`src/rtl/dvv_bridge_pkg.sv`:
```
// Shared types for the dvv bus bridge: FSM state encoding and the held response.
// DW here must match the DW the bridge is instantiated with.
package dvv_bridge_pkg;

  localparam int DW = 32;

  typedef enum logic [1:0] {
    IDLE = 2'd0,
    BUS  = 2'd1,
    RSP  = 2'd2
  } bridge_state_t;

  typedef struct packed {
    logic [DW-1:0] rdata;
    logic          err;
  } rsp_t;

endpackage

```
`src/rtl/dvv_bus_bridge_if.sv`:
```
// Request, bus and response channels of the bridge. The bridge side uses the slave
// modport; the driver/bus-model/monitor side uses master.
interface dvv_bus_bridge_if #(
  parameter int AW = 32,
  parameter int DW = 32
);

  // Handshakes: a transfer happens on a rising edge where valid and ready are both
  // high; valid (and its payload) must stay asserted and stable until that edge.
  // bus_req is held with stable bus_we/addr/wdata until a one-cycle bus_ack.
  logic          req_vld;
  logic          req_rdy;
  logic          req_we;
  logic [AW-1:0] req_addr;
  logic [DW-1:0] req_wdata;

  logic          bus_req;
  logic          bus_we;
  logic [AW-1:0] bus_addr;
  logic [DW-1:0] bus_wdata;
  logic          bus_ack;
  logic [DW-1:0] bus_rdata;

  logic          rsp_vld;
  logic          rsp_rdy;
  logic [DW-1:0] rsp_rdata;
  logic          rsp_err;

  modport slave (
    input  req_vld, req_we, req_addr, req_wdata, bus_ack, bus_rdata, rsp_rdy,
    output req_rdy, bus_req, bus_we, bus_addr, bus_wdata, rsp_vld, rsp_rdata, rsp_err
  );

  modport master (
    output req_vld, req_we, req_addr, req_wdata, bus_ack, bus_rdata, rsp_rdy,
    input  req_rdy, bus_req, bus_we, bus_addr, bus_wdata, rsp_vld, rsp_rdata, rsp_err
  );

endinterface

```
`src/rtl/dvv_tmo_cnt.sv`:
```
// Bus-wait counter: cleared when a request is accepted, counts BUS cycles without ack,
// done_o flags the last allowed cycle (count == TIMEOUT-1).
module dvv_tmo_cnt #(
  parameter int TIMEOUT = 16
) (
  input  logic clk,
  input  logic rst,
  input  logic clr_i,
  input  logic en_i,
  output logic done_o
);

  localparam logic [15:0] LAST = 16'(TIMEOUT - 1);

  logic [15:0] cnt_q, cnt_d;

  always_comb begin
    cnt_d = cnt_q;
    if (clr_i) begin
      cnt_d = '0;
    end else if (en_i) begin
      cnt_d = cnt_q + 16'd1;
    end
  end

  always_ff @(posedge clk) begin
    if (rst) begin
      cnt_q <= '0;
    end else begin
      cnt_q <= cnt_d;
    end
  end

  assign done_o = (cnt_q == LAST);

endmodule

```
`src/rtl/dvv_bus_bridge.sv`:
```
// Single-outstanding request/response bridge onto a req/ack bus with timeout,
// plus running transaction and error counts.
module dvv_bus_bridge
  import dvv_bridge_pkg::*;
#(
  parameter int AW      = 32,
  parameter int DW      = 32,
  parameter int TIMEOUT = 16
) (
  input  logic            clk,
  input  logic            rst,
  dvv_bus_bridge_if.slave bif,
  output logic [15:0]     txn_cnt,
  output logic [15:0]     err_cnt,
  output bridge_state_t   state_o
);

  bridge_state_t state_q, state_d;
  logic          we_q, we_d;
  logic [AW-1:0] addr_q, addr_d;
  logic [DW-1:0] wdata_q, wdata_d;
  rsp_t          rsp_q, rsp_d;
  logic [15:0]   txn_q, txn_d;
  logic [15:0]   err_q, err_d;
  logic          tmo_clr, tmo_en, tmo_done;

  dvv_tmo_cnt #(.TIMEOUT(TIMEOUT)) u_tmo (
    .clk    (clk),
    .rst    (rst),
    .clr_i  (tmo_clr),
    .en_i   (tmo_en),
    .done_o (tmo_done)
  );

  always_comb begin
    state_d = state_q;
    we_d    = we_q;
    addr_d  = addr_q;
    wdata_d = wdata_q;
    rsp_d   = rsp_q;
    txn_d   = txn_q;
    err_d   = err_q;
    tmo_clr = 1'b0;
    tmo_en  = 1'b0;
    case (state_q)
      IDLE: begin
        if (bif.req_vld) begin
          we_d    = bif.req_we;
          addr_d  = bif.req_addr;
          wdata_d = bif.req_wdata;
          tmo_clr = 1'b1;
          state_d = BUS;
        end
      end
      BUS: begin
        // An ack on the final counted cycle still completes without error.
        if (bif.bus_ack) begin
          rsp_d.rdata = we_q ? '0 : bif.bus_rdata;
          rsp_d.err   = 1'b0;
          state_d     = RSP;
        end else if (tmo_done) begin
          rsp_d.rdata = '0;
          rsp_d.err   = 1'b1;
          state_d     = RSP;
        end else begin
          tmo_en = 1'b1;
        end
      end
      RSP: begin
        if (bif.rsp_rdy) begin
          txn_d   = txn_q + 16'd1;
          err_d   = rsp_q.err ? err_q + 16'd1 : err_q;
          state_d = IDLE;
        end
      end
      default: state_d = IDLE;
    endcase
  end

  always_ff @(posedge clk) begin
    if (rst) begin
      state_q <= IDLE;
      we_q    <= 1'b0;
      addr_q  <= '0;
      wdata_q <= '0;
      rsp_q   <= '0;
      txn_q   <= '0;
      err_q   <= '0;
    end else begin
      state_q <= state_d;
      we_q    <= we_d;
      addr_q  <= addr_d;
      wdata_q <= wdata_d;
      rsp_q   <= rsp_d;
      txn_q   <= txn_d;
      err_q   <= err_d;
    end
  end

  assign bif.req_rdy   = (state_q == IDLE);
  assign bif.bus_req   = (state_q == BUS);
  assign bif.bus_we    = we_q & (state_q == BUS);
  assign bif.bus_addr  = addr_q;
  assign bif.bus_wdata = wdata_q;
  assign bif.rsp_vld   = (state_q == RSP);
  assign bif.rsp_rdata = rsp_q.rdata;
  assign bif.rsp_err   = rsp_q.err;
  assign txn_cnt       = txn_q;
  assign err_cnt       = err_q;
  assign state_o       = state_q;

endmodule
```
`src/flat_wrapper.sv`:
```
// flat-port wrapper written by rule: the top's interface ports become plain ports
module dvv_bus_bridge_flat import dvv_bridge_pkg::*;
#(
  parameter int AW      = 32,
  parameter int DW      = 32,
  parameter int TIMEOUT = 16
)
  (clk, rst, txn_cnt, err_cnt, state_o, bif_req_vld, bif_req_we, bif_req_addr, bif_req_wdata, bif_bus_ack, bif_bus_rdata, bif_rsp_rdy, bif_req_rdy, bif_bus_req, bif_bus_we, bif_bus_addr, bif_bus_wdata, bif_rsp_vld, bif_rsp_rdata, bif_rsp_err);
  dvv_bus_bridge_if #(.AW(AW), .DW(DW)) bif_i ();
  input  logic clk;
  input  logic rst;
  output logic [15:0] txn_cnt;
  output logic [15:0] err_cnt;
  output bridge_state_t state_o;
  input wire logic [$bits(bif_i.req_vld)-1:0] bif_req_vld;
  input wire logic [$bits(bif_i.req_we)-1:0] bif_req_we;
  input wire logic [$bits(bif_i.req_addr)-1:0] bif_req_addr;
  input wire logic [$bits(bif_i.req_wdata)-1:0] bif_req_wdata;
  input wire logic [$bits(bif_i.bus_ack)-1:0] bif_bus_ack;
  input wire logic [$bits(bif_i.bus_rdata)-1:0] bif_bus_rdata;
  input wire logic [$bits(bif_i.rsp_rdy)-1:0] bif_rsp_rdy;
  output wire logic [$bits(bif_i.req_rdy)-1:0] bif_req_rdy;
  output wire logic [$bits(bif_i.bus_req)-1:0] bif_bus_req;
  output wire logic [$bits(bif_i.bus_we)-1:0] bif_bus_we;
  output wire logic [$bits(bif_i.bus_addr)-1:0] bif_bus_addr;
  output wire logic [$bits(bif_i.bus_wdata)-1:0] bif_bus_wdata;
  output wire logic [$bits(bif_i.rsp_vld)-1:0] bif_rsp_vld;
  output wire logic [$bits(bif_i.rsp_rdata)-1:0] bif_rsp_rdata;
  output wire logic [$bits(bif_i.rsp_err)-1:0] bif_rsp_err;
  assign bif_i.req_vld = bif_req_vld;
  assign bif_i.req_we = bif_req_we;
  assign bif_i.req_addr = bif_req_addr;
  assign bif_i.req_wdata = bif_req_wdata;
  assign bif_i.bus_ack = bif_bus_ack;
  assign bif_i.bus_rdata = bif_bus_rdata;
  assign bif_i.rsp_rdy = bif_rsp_rdy;
  assign bif_req_rdy = bif_i.req_rdy;
  assign bif_bus_req = bif_i.bus_req;
  assign bif_bus_we = bif_i.bus_we;
  assign bif_bus_addr = bif_i.bus_addr;
  assign bif_bus_wdata = bif_i.bus_wdata;
  assign bif_rsp_vld = bif_i.rsp_vld;
  assign bif_rsp_rdata = bif_i.rsp_rdata;
  assign bif_rsp_err = bif_i.rsp_err;
  dvv_bus_bridge #(.AW(AW), .DW(DW), .TIMEOUT(TIMEOUT)) u_core (.clk(clk), .rst(rst), .bif(bif_i), .txn_cnt(txn_cnt), .err_cnt(err_cnt), .state_o(state_o));
endmodule
```
`config.mk`:
```
export PLATFORM = ihp-sg13g2
export DESIGN_NAME = dvv_bus_bridge_flat
export DESIGN_NICKNAME = d
export VERILOG_FILES = /design/src/rtl/dvv_bridge_pkg.sv /design/src/rtl/dvv_bus_bridge_if.sv /design/src/rtl/dvv_tmo_cnt.sv /design/src/rtl/dvv_bus_bridge.sv /design/src/flat_wrapper.sv
export SDC_FILE = /design/constraint.sdc
export NUM_CORES = 1
export LEC_CHECK = 0
export ABC_AREA = 1
export CAP_MARGIN = 20
export CORE_ASPECT_RATIO = 1.5
export CORE_MARGIN = 20
export CORE_UTILIZATION = 40
export CTS_BUF_LIST = sg13g2_buf_16
export CTS_CLUSTER_DIAMETER = 40
export DETAILED_ROUTE_END_ITERATION = 8
export DONT_BUFFER_PORTS = 1
export GPL_TIMING_DRIVEN = 0
export PLACE_DENSITY = 0.6
export RECOVER_POWER = 25
export SLEW_MARGIN = 20
export SYNTH_ARGS = -nofsm -noshare
export SYNTH_HDL_FRONTEND = slang
export SYNTH_HIERARCHICAL = 1
export SYNTH_SLANG_ARGS = --single-unit
```
`constraint.sdc`:
```
create_clock -name clk -period 1.7 [get_ports clk]
set_input_delay 0.425 -clock clk [delete_from_list [all_inputs] [get_ports clk]]
set_output_delay 0.425 -clock clk [all_outputs]
set_load 0.02 [all_outputs]
```
==> impl_metrics.sql, run 1 <==
INSERT INTO impl_metrics (metric_group, metric, value, unit) VALUES
('placement', 'detailed_place.area', '13030', 'um2'),
('route', 'drt-vias-per-instance', '5.426', ''),
('logic_synthesis', 'post_synth_instance_area', '11690', 'um2'),
('cts', 'clock_sinks', '148', ''),
('die', 'core', '28410', 'um2'),
('final_layout', 'instances_no_fill', '970', ''),
('die', 'die_area', '44780', 'um2'),
('placement', 'buffer_ports.inserted', '0', ''),
('logic_synthesis', 'synth.cells.most_frequent', '148 x dfrbpq_1, 103 x a21oi_1, 103 x inv_1', ''),
('logic_synthesis', 'netlist_instances', '700', ''),
('placement', 'globalplace.congestion', '0.5763', ''),
('cts', 'insertion_delay', '280', 'ps'),
('cts', 'max_root_sink_buffers', '3', ''),
('global_routing', 'global_route.overflow_total', '0', ''),
('worst_setup_path', 'cp_data_required_time', '1850', 'ps'),
('final_layout', 'nNetsFinal', '1062', ''),
('hold_path', 'hold-path-cell-count', '1', ''),
('sta', 'fmax', '0.6156', 'GHz'),
('sta', 'skew', '5.660', 'ps'),
('worst_setup_path', 'critPathMaxFanout', '4', ''),
('route', 'vias', '5263', ''),
('power_and_ir_drop', 'power_per_cell_area', '716.3', 'nW/um2'),
('sta', 'max_slew.worst_pin.slew', '363.4', 'ps'),
('route', 'drc', '0', ''),
('power_and_ir_drop', 'p_int', '0.009259', 'W'),
('sta', 'rsz0062_at_grt', 'true', ''),
('logic_synthesis', 'yosysMostFrequentCell', 'dfrbpq_1', ''),
('logic_synthesis', 'synth.ff_latch_count', '148', ''),
('logic_synthesis', 'yosys_warnings', '5', ''),
('sta', 'report.final.hold_viol_count', '0', ''),
('logic_synthesis', 'synth_top_cells_by_area', 'dfrbpq_1 62%, a21oi_1 8.0%, nor3_1 5.7%', ''),
('job', 'max_cap_violations', '0', ''),
('logic_synthesis', 'syn-mean-instance-area', '16.70', 'um2'),
('hold_path', 'hold_class', 'input pin to register', ''),
('power_and_ir_drop', 'power_switching', '0.001925', 'W'),
('global_routing', 'pin_count_of_the_biggest_net_entering_global_routing', '17', ''),
('run_status', 'run_status', 'complete, but fails checks', ''),
('logic_synthesis', 'synth_largest_type_area_fraction', '62.03', '%'),
('final_layout', 'antenna_cells_inserted', '0', ''),
('final_layout', 'area_growth', '33.59', '%'),
('sta', 'timing.final.crit_share', '95.55', '%'),
('final_layout', 'utilization', '54.96', '%'),
('cts', 'clk_pin_slew', '20', 'ps'),
('power_and_ir_drop', 'netSwitchingFraction', '17.21', '%'),
('sta', 'finalWorstPathRequiredPeriod', '1624', 'ps'),
('cts', 'numCtsBuffers', '49', ''),
('route', 'firstDrtPassIters', '4', ''),
('sta', 'finalSetupViolCount', '0', ''),
('logic_synthesis', 'yosysTopAreaCell', 'dfrbpq_1', ''),
('cts', 'count_of_hold_fix_buffers_inserted_at_cts', '0', ''),
('worst_setup_path', 'worstSetupEndpointType', 'register', ''),
('logic_synthesis', 'register_area_share_after_synthesis', '62.03', '%'),
('cts', 'ctsRootBufferMaster', 'buf_16', ''),
('die', 'initial_core_util', '41.14', '%'),
('global_routing', 'grt_pass1_wl', '40.16', 'mm'),
('placement', 'dp_hpwl', '22.35', 'mm'),
('power_and_ir_drop', 'cellLeakagePower', '889.7', 'nW'),
('die', 'num_rows', '54', ''),
('cts', 'cts_tree', 'built', ''),
('logic_synthesis', 'yosys.cell_types.count', '21', ''),
('run_status', 'violated_checks', 'max-fanout violations', ''),
('route', 'antenna_violating_nets_post_route', '0', ''),
('die', 'die_x_extent', '179.6', 'um'),
('sta', 'final_max_slew_viol_count', '0', ''),
('sta', 'timing.max_slew.rel_slack', '85.51', '%'),
('die', 'nWellTaps', '0', ''),
('route', 'first_iter_violations', '183', ''),
('power_and_ir_drop', 'vdd_drop_max', '15.39', 'mV'),
('route', 'drt-total-wl', '27.89', 'mm'),
('cts', 'cts_htree_levels', '5', ''),
('sta', 'drv_fanout', '1', '');
[layout make-up]
class,count,area [um2]
fillers,1596,12800
flip-flops and latches,148,7254
multi-input cells,405,3620
clock buffers,49,2223
tie cells,148,1074
inverters,104,575.2
repair buffers,65,518.9
plain buffers,39,284.9
clock inverters,12,65.32
[path summary, 6_finish.rpt]
path,from,end,slack (ps)
worst max-delay path,u_core/state_o[0],u_core/u_tmo/cnt_q[14],80
worst min-delay path,bif_bus_ack,u_core/bif.rsp_err,220
worst max register to register,u_core/state_o[0],u_core/u_tmo/cnt_q[14],80
worst min register to register,u_core/u_tmo/cnt_q[1],u_core/u_tmo/cnt_q[1],310
[cell families (layout without fill, tap and decap cells)]
logic type / Yosys count / after routing / synth area share [%]
AOI/OAI and AO/OA: 175 / 175 / 13.58
buffers and inverters: 145 / 269 / 7.436
DFF: 148 / 148 / 62.03
and+or+nand+nor: 230 / 230 / 16.83
other: 2 / 148 / 0.1242
[placed cells by master, fill, tap and decap left out]
cell type  instances
tiehi            148
dfrbpq_1         146
inv_1            113
a21oi_1          103
buf_1             94
nor2_1            82
o21ai_1           72
nor3_1            70
buf_16            49
nand2_1           24
nor2b_1            9
nor3_2             9
nand3_1            7
nor2_2             6
buf_2              6
nand4_1            6
nand2_2            5
and2_1             4
nor2b_2            3
buf_4              3
inv_2              2
nand2b_1           2
dfrbpq_2           2
nor4_2             2
inv_4              1
nand2b_2           1
buf_8              1
[power groups by stage]
stage | sequential (W) | combinational (W) | clock [W]
floorplan | 0.00513 | 0.000252 | 0
global placement | 0.00519 | 0.000330 | 0
detailed placement | 0.00519 | 0.000366 | 0
CTS | 0.00516 | 0.000377 | 0.00571
global route | 0.00517 | 0.000437 | 0.00588
finish | 0.00515 | 0.000380 | 0.00565
[timing repair]
action	4_1_cts	5_1_grt
endpoints found under the setup margin	75	44
setup buffers	19	9
resized for setup	14	10
pin swaps	13	11
[sequential cells by signal, indices dropped and copies added, names as in the netlist]
name / flops
u_core/bif.bus_addr: 32
u_core/bif.bus_wdata: 32
u_core/bif.rsp_rdata: 32
u_core/err_cnt: 16
u_core/txn_cnt: 16
u_core/u_tmo/cnt_q: 16
u_core/state_o: 2
u_core/bif.rsp_err: 1
u_core/we_q: 1
[through the flow]
step                total power, W  hold WS, ps  setup slack (ps)
detailed placement        0.005556        304.8            -722.5
CTS                        0.01125        179.3            -5.476
floorplan                 0.005381        279.5             47.77
global placement          0.005518        297.0            -467.5
global route               0.01149        200.7            -119.1
finish                     0.01118        220.5             75.59
[worst max-delay path, stage by stage (launching register included)]
cell and delay, ps:
dfrbpq_2 250, inv_4 40, nor2_2 160, inv_2 60, nor3_2 80, nor2b_2 140
nand2_2 60, nor3_2 80, nand4_1 180, nor3_2 160, buf_1 140, nand2_2 60
a21oi_1 80
[routing by layer]
layer / track usage [%] / wire length [um] / vias up
Metal1: - / - / 2810
Metal2: 21.20 / 15290 / 2399
Metal3: 12.70 / 12310 / 54
Metal4: 0 / 286 / 0
Metal5: 0 / 0 / -
(Power assumes the default switching activity.)
==> inputs of run 2 (changes only) <==
--- a/config.mk
+++ b/config.mk
@@ -9,13 +9,13 @@
 export CAP_MARGIN = 20
 export CORE_ASPECT_RATIO = 1.5
 export CORE_MARGIN = 20
-export CORE_UTILIZATION = 40
+export CORE_UTILIZATION = 55
 export CTS_BUF_LIST = sg13g2_buf_16
 export CTS_CLUSTER_DIAMETER = 40
 export DETAILED_ROUTE_END_ITERATION = 8
 export DONT_BUFFER_PORTS = 1
 export GPL_TIMING_DRIVEN = 0
-export PLACE_DENSITY = 0.6
+export PLACE_DENSITY = 0.78
 export RECOVER_POWER = 25
 export SLEW_MARGIN = 20
 export SYNTH_ARGS = -nofsm -noshare
==> impl_metrics.sql, run 2 (same netlist as run 1, synthesis figures left out) <==
INSERT INTO impl_metrics (metric_group, metric, value, unit) VALUES
('run_status', 'run_status', 'complete, but fails checks', ''),
('run_status', 'violated_checks', 'max-fanout violations, negative setup slack', ''),
('final_layout', 'layout.cells.most_common', 'tiehi', ''),
('die', 'die_area', '34750', 'um2'),
('worst_setup_path', 'critical_path.most_common_cell', 'nor3_2', ''),
('cts', 'ctsRootBufferMaster', 'buf_16', ''),
('worst_setup_path', 'critPathKind', 'register to register', ''),
('final_layout', 'antenna_cells_inserted', '0', ''),
('hold_path', 'min-delay-start', 'bif_bus_ack', ''),
('die', 'fp.dieH', '218.5', 'um'),
('route', 'vias', '5765', ''),
('worst_setup_path', 'critical_path.reg2reg.startpoint', 'u_core/state_o[0]', ''),
('worst_setup_path', 'critical_path.slowest_cell', 'dfrbpq_2', ''),
('route', 'route.metal3.wl', '12.17', 'mm'),
('worst_setup_path', 'timing.reg2reg.setup_slack', '-6', 'ps'),
('hold_path', 'hold-path-cell-count', '1', ''),
('route', 'routedWlPerCell', '29.60', 'um'),
('cts', 'clk_pin_slew', '20', 'ps'),
('sta', 'max_slew.worst_pin.slew', '302.3', 'ps'),
('worst_setup_path', 'cp_data_required_time', '1860', 'ps'),
('sta', 'final_max_slew_viol_count', '0', ''),
('cts', 'insertion_delay', '290', 'ps'),
('power_and_ir_drop', 'seq_power_share', '46.1', '%'),
('cts', 'numCtsBuffers', '49', ''),
('die', 'initial_core_util', '56.70', '%'),
('job', 'max_cap_violations', '0', ''),
('final_layout', 'multi_input_logic_area', '3627', 'um2'),
('sta', 'rsz0062_at_grt', 'true', ''),
('route', 'drc', '0', ''),
('placement', 'dp_hpwl', '22.11', 'mm'),
('worst_setup_path', 'regToRegEndpoint', 'u_core/u_tmo/cnt_q[15]', ''),
('global_routing', 'number_of_global_route_vias_before_repair', '5350', ''),
('die', 'core', '20620', 'um2'),
('die', 'die_x_extent', '159.0', 'um'),
('global_routing', 'grt_antenna_before_repair', '0', ''),
('sta', 'timing.max_slew.rel_slack', '87.94', '%'),
('route', 'wl_metal2', '15.53', 'mm'),
('worst_setup_path', 'worstRegToRegCells', '13', ''),
('hold_path', 'worst_hold_path.endpoint', 'u_core/bif.rsp_err', ''),
('global_routing', 'groute.usage.overall', '11.00', '%'),
('placement', 'globalplace.congestion', '0.6223', ''),
('cts', 'clock_sinks', '148', ''),
('sta', 'skew', '11.86', 'ps'),
('final_layout', 'instances_no_fill', '975', ''),
('sta', 'report.final.hold_viol_count', '0', ''),
('route', 'antenna_violating_nets_post_route', '0', ''),
('route', 'metal4_length', '1.153', 'mm'),
('route', 'first_iter_violations', '365', ''),
('power_and_ir_drop', 'power_frac_clock', '50.3', '%'),
('final_layout', 'area_growth', '34.04', '%'),
('global_routing', 'grt_pass1_wl', '42.00', 'mm'),
('cts', 'max_root_sink_buffers', '3', ''),
('route', 'firstDrtPassIters', '5', ''),
('sta', 'drv_fanout', '1', ''),
('cts', 'cts_htree_levels', '5', ''),
('sta', 'finalSetupViolCount', '1', ''),
('placement', 'buffer_ports.inserted', '0', ''),
('power_and_ir_drop', 'p_int', '0.009260', 'W'),
('worst_setup_path', 'timing.critical_path.from_type', 'register', ''),
('worst_setup_path', 'worstSetupEndpointType', 'register', ''),
('sta', 'timing.final.crit_share', '100.3', '%'),
('placement', 'detailed_place.area', '13010', 'um2'),
('worst_setup_path', 'worst_ep_arrival_time', '1860', 'ps'),
('die', 'num_rows', '46', ''),
('cts', 'count_of_hold_fix_buffers_inserted_at_cts', '0', ''),
('final_layout', 'nNetsFinal', '1067', ''),
('placement', 'place_worst_setup_slack', '-572.9', 'ps'),
('sta', 'finalWorstPathRequiredPeriod', '1706', 'ps'),
('power_and_ir_drop', 'power_per_cell_area', '713.5', 'nW/um2'),
('power_and_ir_drop', 'p_total', '0.01118', 'W'),
('die', 'nWellTaps', '0', ''),
('sta', 'post-route-worst-setup-slack', '-5.664', 'ps'),
('placement', 'placedCellCount', '881', ''),
('final_layout', 'share_of_cells_above_drive_strength_1', '9.744', '%'),
('die', 'ioPinCount', '237', ''),
('power_and_ir_drop', 'cellLeakagePower', '436.2', 'nW'),
('worst_setup_path', 'worst_path_largest_cell_delay', '250', 'ps'),
('hold_path', 'hold_class', 'input pin to register', ''),
('sta', 'fmax', '0.5863', 'GHz'),
('route', 'drt-total-wl', '28.86', 'mm'),
('worst_setup_path', 'worstPathCellList', 'inv_4 -> nor2_2 -> inv_2 -> nor3_2 -> nor2b_2 -> nand2_2 -> nor3_2 -> nand4_1 -> nor3_2 -> nand3_1 -> nand2_1 -> nand2_2 -> nor2b_1', ''),
('route', 'drt-vias-per-instance', '5.913', ''),
('power_and_ir_drop', 'netSwitchingFraction', '17.16', '%'),
('power_and_ir_drop', 'share_comb_of_total_power', '3.5', '%'),
('final_layout', 'most-common-layout-cells', '148 x tiehi, 146 x dfrbpq_1, 113 x inv_1', ''),
('power_and_ir_drop', 'power_switching', '0.001918', 'W'),
('cts', 'cts_tree', 'built', ''),
('final_layout', 'postLayoutCellArea', '15670', 'um2'),
('power_and_ir_drop', 'vdd_drop_max', '33.90', 'mV'),
('worst_setup_path', 'critPathMaxFanout', '4', ''),
('global_routing', 'global_route.overflow_total', '0', ''),
('final_layout', 'sequential_cell_area', '7254', 'um2'),
('global_routing', 'pin_count_of_the_biggest_net_entering_global_routing', '17', ''),
('final_layout', 'fillCellCount', '802', '');
run 2: worst max-delay path, delay by kind of cell (launching register included):
| kind | cells | cell delay [ps] |
|---|---|---|
| buffers and inverters | 2 | 120 |
| DFF | 1 | 250 |
| and+or+nand+nor | 11 | 1210 |
run 2: repair_timing:
item	4_1_cts	5_1_grt
endpoints found under the setup margin	90	45
pin swaps	9	16
setup buffers	17	18
gates resized for setup	15	15
run 2: worst max path at each step:
stage                      start                     end  slack [ps]  cells past startpoint
5_1_grt        u_core/state_o[0]      u_core/txn_cnt[15]        -130                     12
3_3_place_gp   u_core/state_o[0]  u_core/u_tmo/cnt_q[11]        -300                     10
6_report       u_core/state_o[0]  u_core/u_tmo/cnt_q[15]          -6                     13
2_1_floorplan  u_core/state_o[0]  u_core/u_tmo/cnt_q[15]          50                     13
4_1_cts        u_core/state_o[0]  u_core/u_tmo/cnt_q[15]         -50                     13
3_5_place_dp   u_core/state_o[0]  u_core/u_tmo/cnt_q[10]        -570                     13
run 2: layout make-up:
class	count	area share, %
plain buffers	39	1.830
clock buffers	49	14.19
multi-input cells	405	23.15
clock inverters	12	0.4169
flip-flops and latches	148	46.30
repair buffers	70	3.590
inverters	104	3.671
tie cells	148	6.856
run 2: per-stage QoR:
| stage | TNS [ps] | util [%] | hold slack, ps |
|---|---|---|---|
| 2_1_floorplan | 0 | - | 279.5 |
| 3_3_place_gp | -4122 | 61.89 | 295.5 |
| 3_5_place_dp | -9890 | 63.12 | 301.1 |
| 4_1_cts | -89.36 | 75.05 | 206.6 |
| 5_1_grt | -1245 | 76.00 | 196.6 |
| 6_report | -5.664 | 76.00 | 222.3 |
run 2: per-layer routing:
metal   up-vias  GRT usage [%]  part of all wire (%)
Metal1     2806              -                     -
Metal2     2720          29.78                    54
Metal3      235          15.84                    42
Metal4        4         0.1178                   4.0
Metal5        -              0                 0.024
run 2: power groups by stage:
stage	logic, W	clock network (W)	registers [W]
global placement	0.000308	0	0.00518
CTS	0.000370	0.00565	0.00516
floorplan	0.000252	0	0.00513
global route	0.000445	0.00582	0.00517
detailed placement	0.000355	0	0.00519
finish	0.000395	0.00563	0.00516
==> inputs of run 3 (changes only) <==
--- a/config.mk
+++ b/config.mk
@@ -5,7 +5,6 @@
 export SDC_FILE = /design/constraint.sdc
 export NUM_CORES = 1
 export LEC_CHECK = 0
-export ABC_AREA = 1
 export CAP_MARGIN = 20
 export CORE_ASPECT_RATIO = 1.5
 export CORE_MARGIN = 20
==> impl_metrics.sql, run 3 <==
INSERT INTO impl_metrics (metric_group, metric, value, unit) VALUES
('final_layout', 'layout.cells.most_common', 'nand2_1', ''),
('run_status', 'violated_checks', 'max-fanout violations', ''),
('power_and_ir_drop', 'vdd_drop_max', '15.63', 'mV'),
('die', 'num_rows', '47', ''),
('cts', 'cts_htree_levels', '5', ''),
('worst_setup_path', 'worst_path_largest_cell_delay', '240', 'ps'),
('global_routing', 'global_route.overflow_total', '0', ''),
('logic_synthesis', 'syn-mean-instance-area', '17.22', 'um2'),
('logic_synthesis', 'synth_top_cells_by_area', 'dfrbpq_1 58%, nand2_1 11%, a21oi_1 8.3%', ''),
('final_layout', 'most-common-layout-cells', '180 x nand2_1, 148 x tiehi, 142 x dfrbpq_1', ''),
('logic_synthesis', 'main_combinational_cell_family_by_area_after_synthesis', 'simple AND/OR/NAND/NOR gates', ''),
('worst_setup_path', 'worst_ep_arrival_time', '1740', 'ps'),
('route', 'vias', '5789', ''),
('logic_synthesis', 'yosysMostFrequentCell', 'nand2_1', ''),
('final_layout', 'sequential_cell_area', '7261', 'um2'),
('sta', 'drv_fanout', '1', ''),
('logic_synthesis', 'yosys_warnings', '5', ''),
('global_routing', 'grt_pass1_wl', '43.67', 'mm'),
('logic_synthesis', 'synth_top_flop_cell', 'dfrbpq_1', ''),
('route', 'firstDrtPassIters', '4', ''),
('logic_synthesis', 'synth.ff_latch_count', '148', ''),
('cts', 'clk_pin_slew', '20', 'ps'),
('logic_synthesis', 'post_synth_instance_area', '12400', 'um2'),
('die', 'nWellTaps', '0', ''),
('final_layout', 'nNetsFinal', '1064', ''),
('run_status', 'run_status', 'complete, but fails checks', ''),
('placement', 'dp_hpwl', '23.24', 'mm'),
('power_and_ir_drop', 'power_per_cell_area', '683.5', 'nW/um2'),
('global_routing', 'groute.usage.overall', '10.84', '%'),
('sta', 'fin_tns_setup', '0', 'ps'),
('power_and_ir_drop', 'p_total', '0.01101', 'W'),
('cts', 'clock_sinks', '148', ''),
('final_layout', 'share_of_cells_above_drive_strength_1', '9.671', '%'),
('sta', 'rsz0062_at_grt', 'false', ''),
('logic_synthesis', 'synth_xor_area_share', '3.396', '%'),
('worst_setup_path', 'critPathMaxFanout', '8', ''),
('route', 'antenna_violating_nets_post_route', '0', ''),
('placement', 'buffer_ports.inserted', '0', ''),
('die', 'initial_core_util', '57.00', '%'),
('worst_setup_path', 'timing.critical_path.from_type', 'register', ''),
('logic_synthesis', 'synth_largest_type_area_fraction', '58.49', '%'),
('worst_setup_path', 'worstPathCellList', 'nor2_2 -> nand2_2 -> inv_1 -> buf_4 -> buf_2 -> buf_8 -> buf_1 -> nand2_1 -> a21oi_1', ''),
('placement', 'globalplace.congestion', '0.5904', ''),
('sta', 'timing.max_slew.rel_slack', '84.19', '%'),
('worst_setup_path', 'cp_data_required_time', '1840', 'ps'),
('logic_synthesis', 'yosys.cell_types.count', '31', ''),
('logic_synthesis', 'yosysTopAreaCell', 'dfrbpq_1', ''),
('logic_synthesis', 'simple_gate_share_of_the_synthesized_area', '22.72', '%'),
('global_routing', 'grt_antenna_before_repair', '0', ''),
('power_and_ir_drop', 'cellLeakagePower', '475.9', 'nW'),
('worst_setup_path', 'timing.reg2reg.setup_slack', '100', 'ps'),
('worst_setup_path', 'critical_path.slowest_cell', 'dfrbpq_2', ''),
('sta', 'skew', '9.132', 'ps'),
('route', 'drt-vias-per-instance', '5.956', ''),
('sta', 'final_max_slew_viol_count', '0', ''),
('final_layout', 'multi_input_logic_area', '4516', 'um2'),
('route', 'routedWlPerCell', '30.75', 'um'),
('cts', 'max_root_sink_buffers', '3', ''),
('cts', 'ctsRootBufferMaster', 'buf_16', ''),
('logic_synthesis', 'register_area_share_after_synthesis', '58.49', '%'),
('final_layout', 'area_growth', '29.98', '%'),
('cts', 'insertion_delay', '280', 'ps'),
('die', 'fp.dieH', '223.9', 'um'),
('route', 'drt-total-wl', '29.89', 'mm'),
('sta', 'finalWorstPathRequiredPeriod', '1598', 'ps'),
('worst_setup_path', 'worstSetupEndpointType', 'register', ''),
('sta', 'fmax', '0.6259', 'GHz'),
('die', 'die_x_extent', '162.6', 'um'),
('die', 'core', '21750', 'um2'),
('sta', 'max_slew.worst_pin.slew', '396.4', 'ps'),
('die', 'ioPinCount', '237', ''),
('logic_synthesis', 'netlist_instances', '720', ''),
('logic_synthesis', 'synth.cells.most_frequent', '181 x nand2_1, 148 x dfrbpq_1, 114 x a21oi_1', ''),
('final_layout', 'utilization', '74.09', '%'),
('hold_path', 'hold_class', 'input pin to register', ''),
('route', 'first_iter_violations', '362', ''),
('sta', 'timing.final.crit_share', '93.98', '%'),
('global_routing', 'number_of_global_route_vias_before_repair', '5585', ''),
('final_layout', 'antenna_cells_inserted', '0', ''),
('sta', 'finalHoldWorstSlack', '252.7', 'ps'),
('job', 'max_cap_violations', '0', ''),
('global_routing', 'pin_count_of_the_biggest_net_entering_global_routing', '17', ''),
('final_layout', 'fillCellCount', '866', ''),
('sta', 'report.final.hold_viol_count', '0', ''),
('logic_synthesis', 'multiplexer_share_of_the_synthesized_area', '0.5855', '%'),
('logic_synthesis', 'synth_compound_gate_area_share', '9.587', '%'),
('worst_setup_path', 'critPathKind', 'register to register', ''),
('cts', 'numCtsBuffers', '49', ''),
('die', 'die_area', '36400', 'um2'),
('sta', 'finalSetupViolCount', '0', ''),
('cts', 'count_of_hold_fix_buffers_inserted_at_cts', '0', ''),
('route', 'drc', '0', ''),
('cts', 'cts_tree', 'built', '');
[run 3: logic make-up (layout without fill, tap and decap cells)]
family,Yosys count,count (layout)
simple gates,338,338
buf+inv,70,176
mux,4,4
other cells,2,148
xor+xnor,29,29
flops,148,148
compound gates,129,129
[run 3: stage by stage]
stage          cells  area [um2]  setup slack [ps]
2_1_floorplan    866       13460             259.7
3_3_place_gp     866       13460            -32.27
3_5_place_dp     907       13750            -241.2
4_1_cts          969       16060             22.61
5_1_grt          972       16110             2.532
6_report         972       16110             102.4
[run 3: final timing paths]
| check | start | end | cells after the start |
|---|---|---|---|
| worst max register to register | u_core/state_o[1] | u_core/bif.bus_addr[25] | 9 |
| worst min-delay path | bif_req_wdata[7] | u_core/bif.bus_wdata[7] | 2 |
| worst min register to register | u_core/we_q | u_core/we_q | 2 |
| worst max-delay path | u_core/state_o[1] | u_core/bif.bus_addr[25] | 9 |
[run 3: routing by layer]
layer   wire [um]  part of all wire, %  global-route usage [%]  vias to the layer above
Metal2      16050                   54                   28.81                     2686
Metal1          -                    -                       -                     2871
Metal4       1275                  4.3                  0.4891                        4
Metal5         13                0.043                       0                        -
Metal3      12550                   42                   15.53                      228
[run 3: worst max-delay path: cells and delay by family (launching register included)]
kind / cells / cell delay, ps
compound gates: 1 / 100
buf+inv: 5 / 690
flops: 1 / 240
simple gates: 3 / 420
[run 3: power by group]
group	internal [W]	total, W	switching (W)
registers	0.00487	0.00499	0.000125
logic	0.000112	0.000357	0.000245
clock network	0.00419	0.00566	0.00147
total	0.00917	0.0110	0.00184
[run 3: cell type report]
type	count	area share [%]
multi-input combinational	500	28.03
timing repair buffer	45	2.061
sequential	148	45.07
tie	148	6.667
buffer	54	3.423
clock buffer	49	13.80
inverter	16	0.5518
clock inverter	12	0.4054
[run 3: what timing repair did]
item,CTS,global route
pin swaps,1,3
gates cloned,0,0
endpoints found under the setup margin,55,46
setup buffers,1,2
resized for setup,5,9
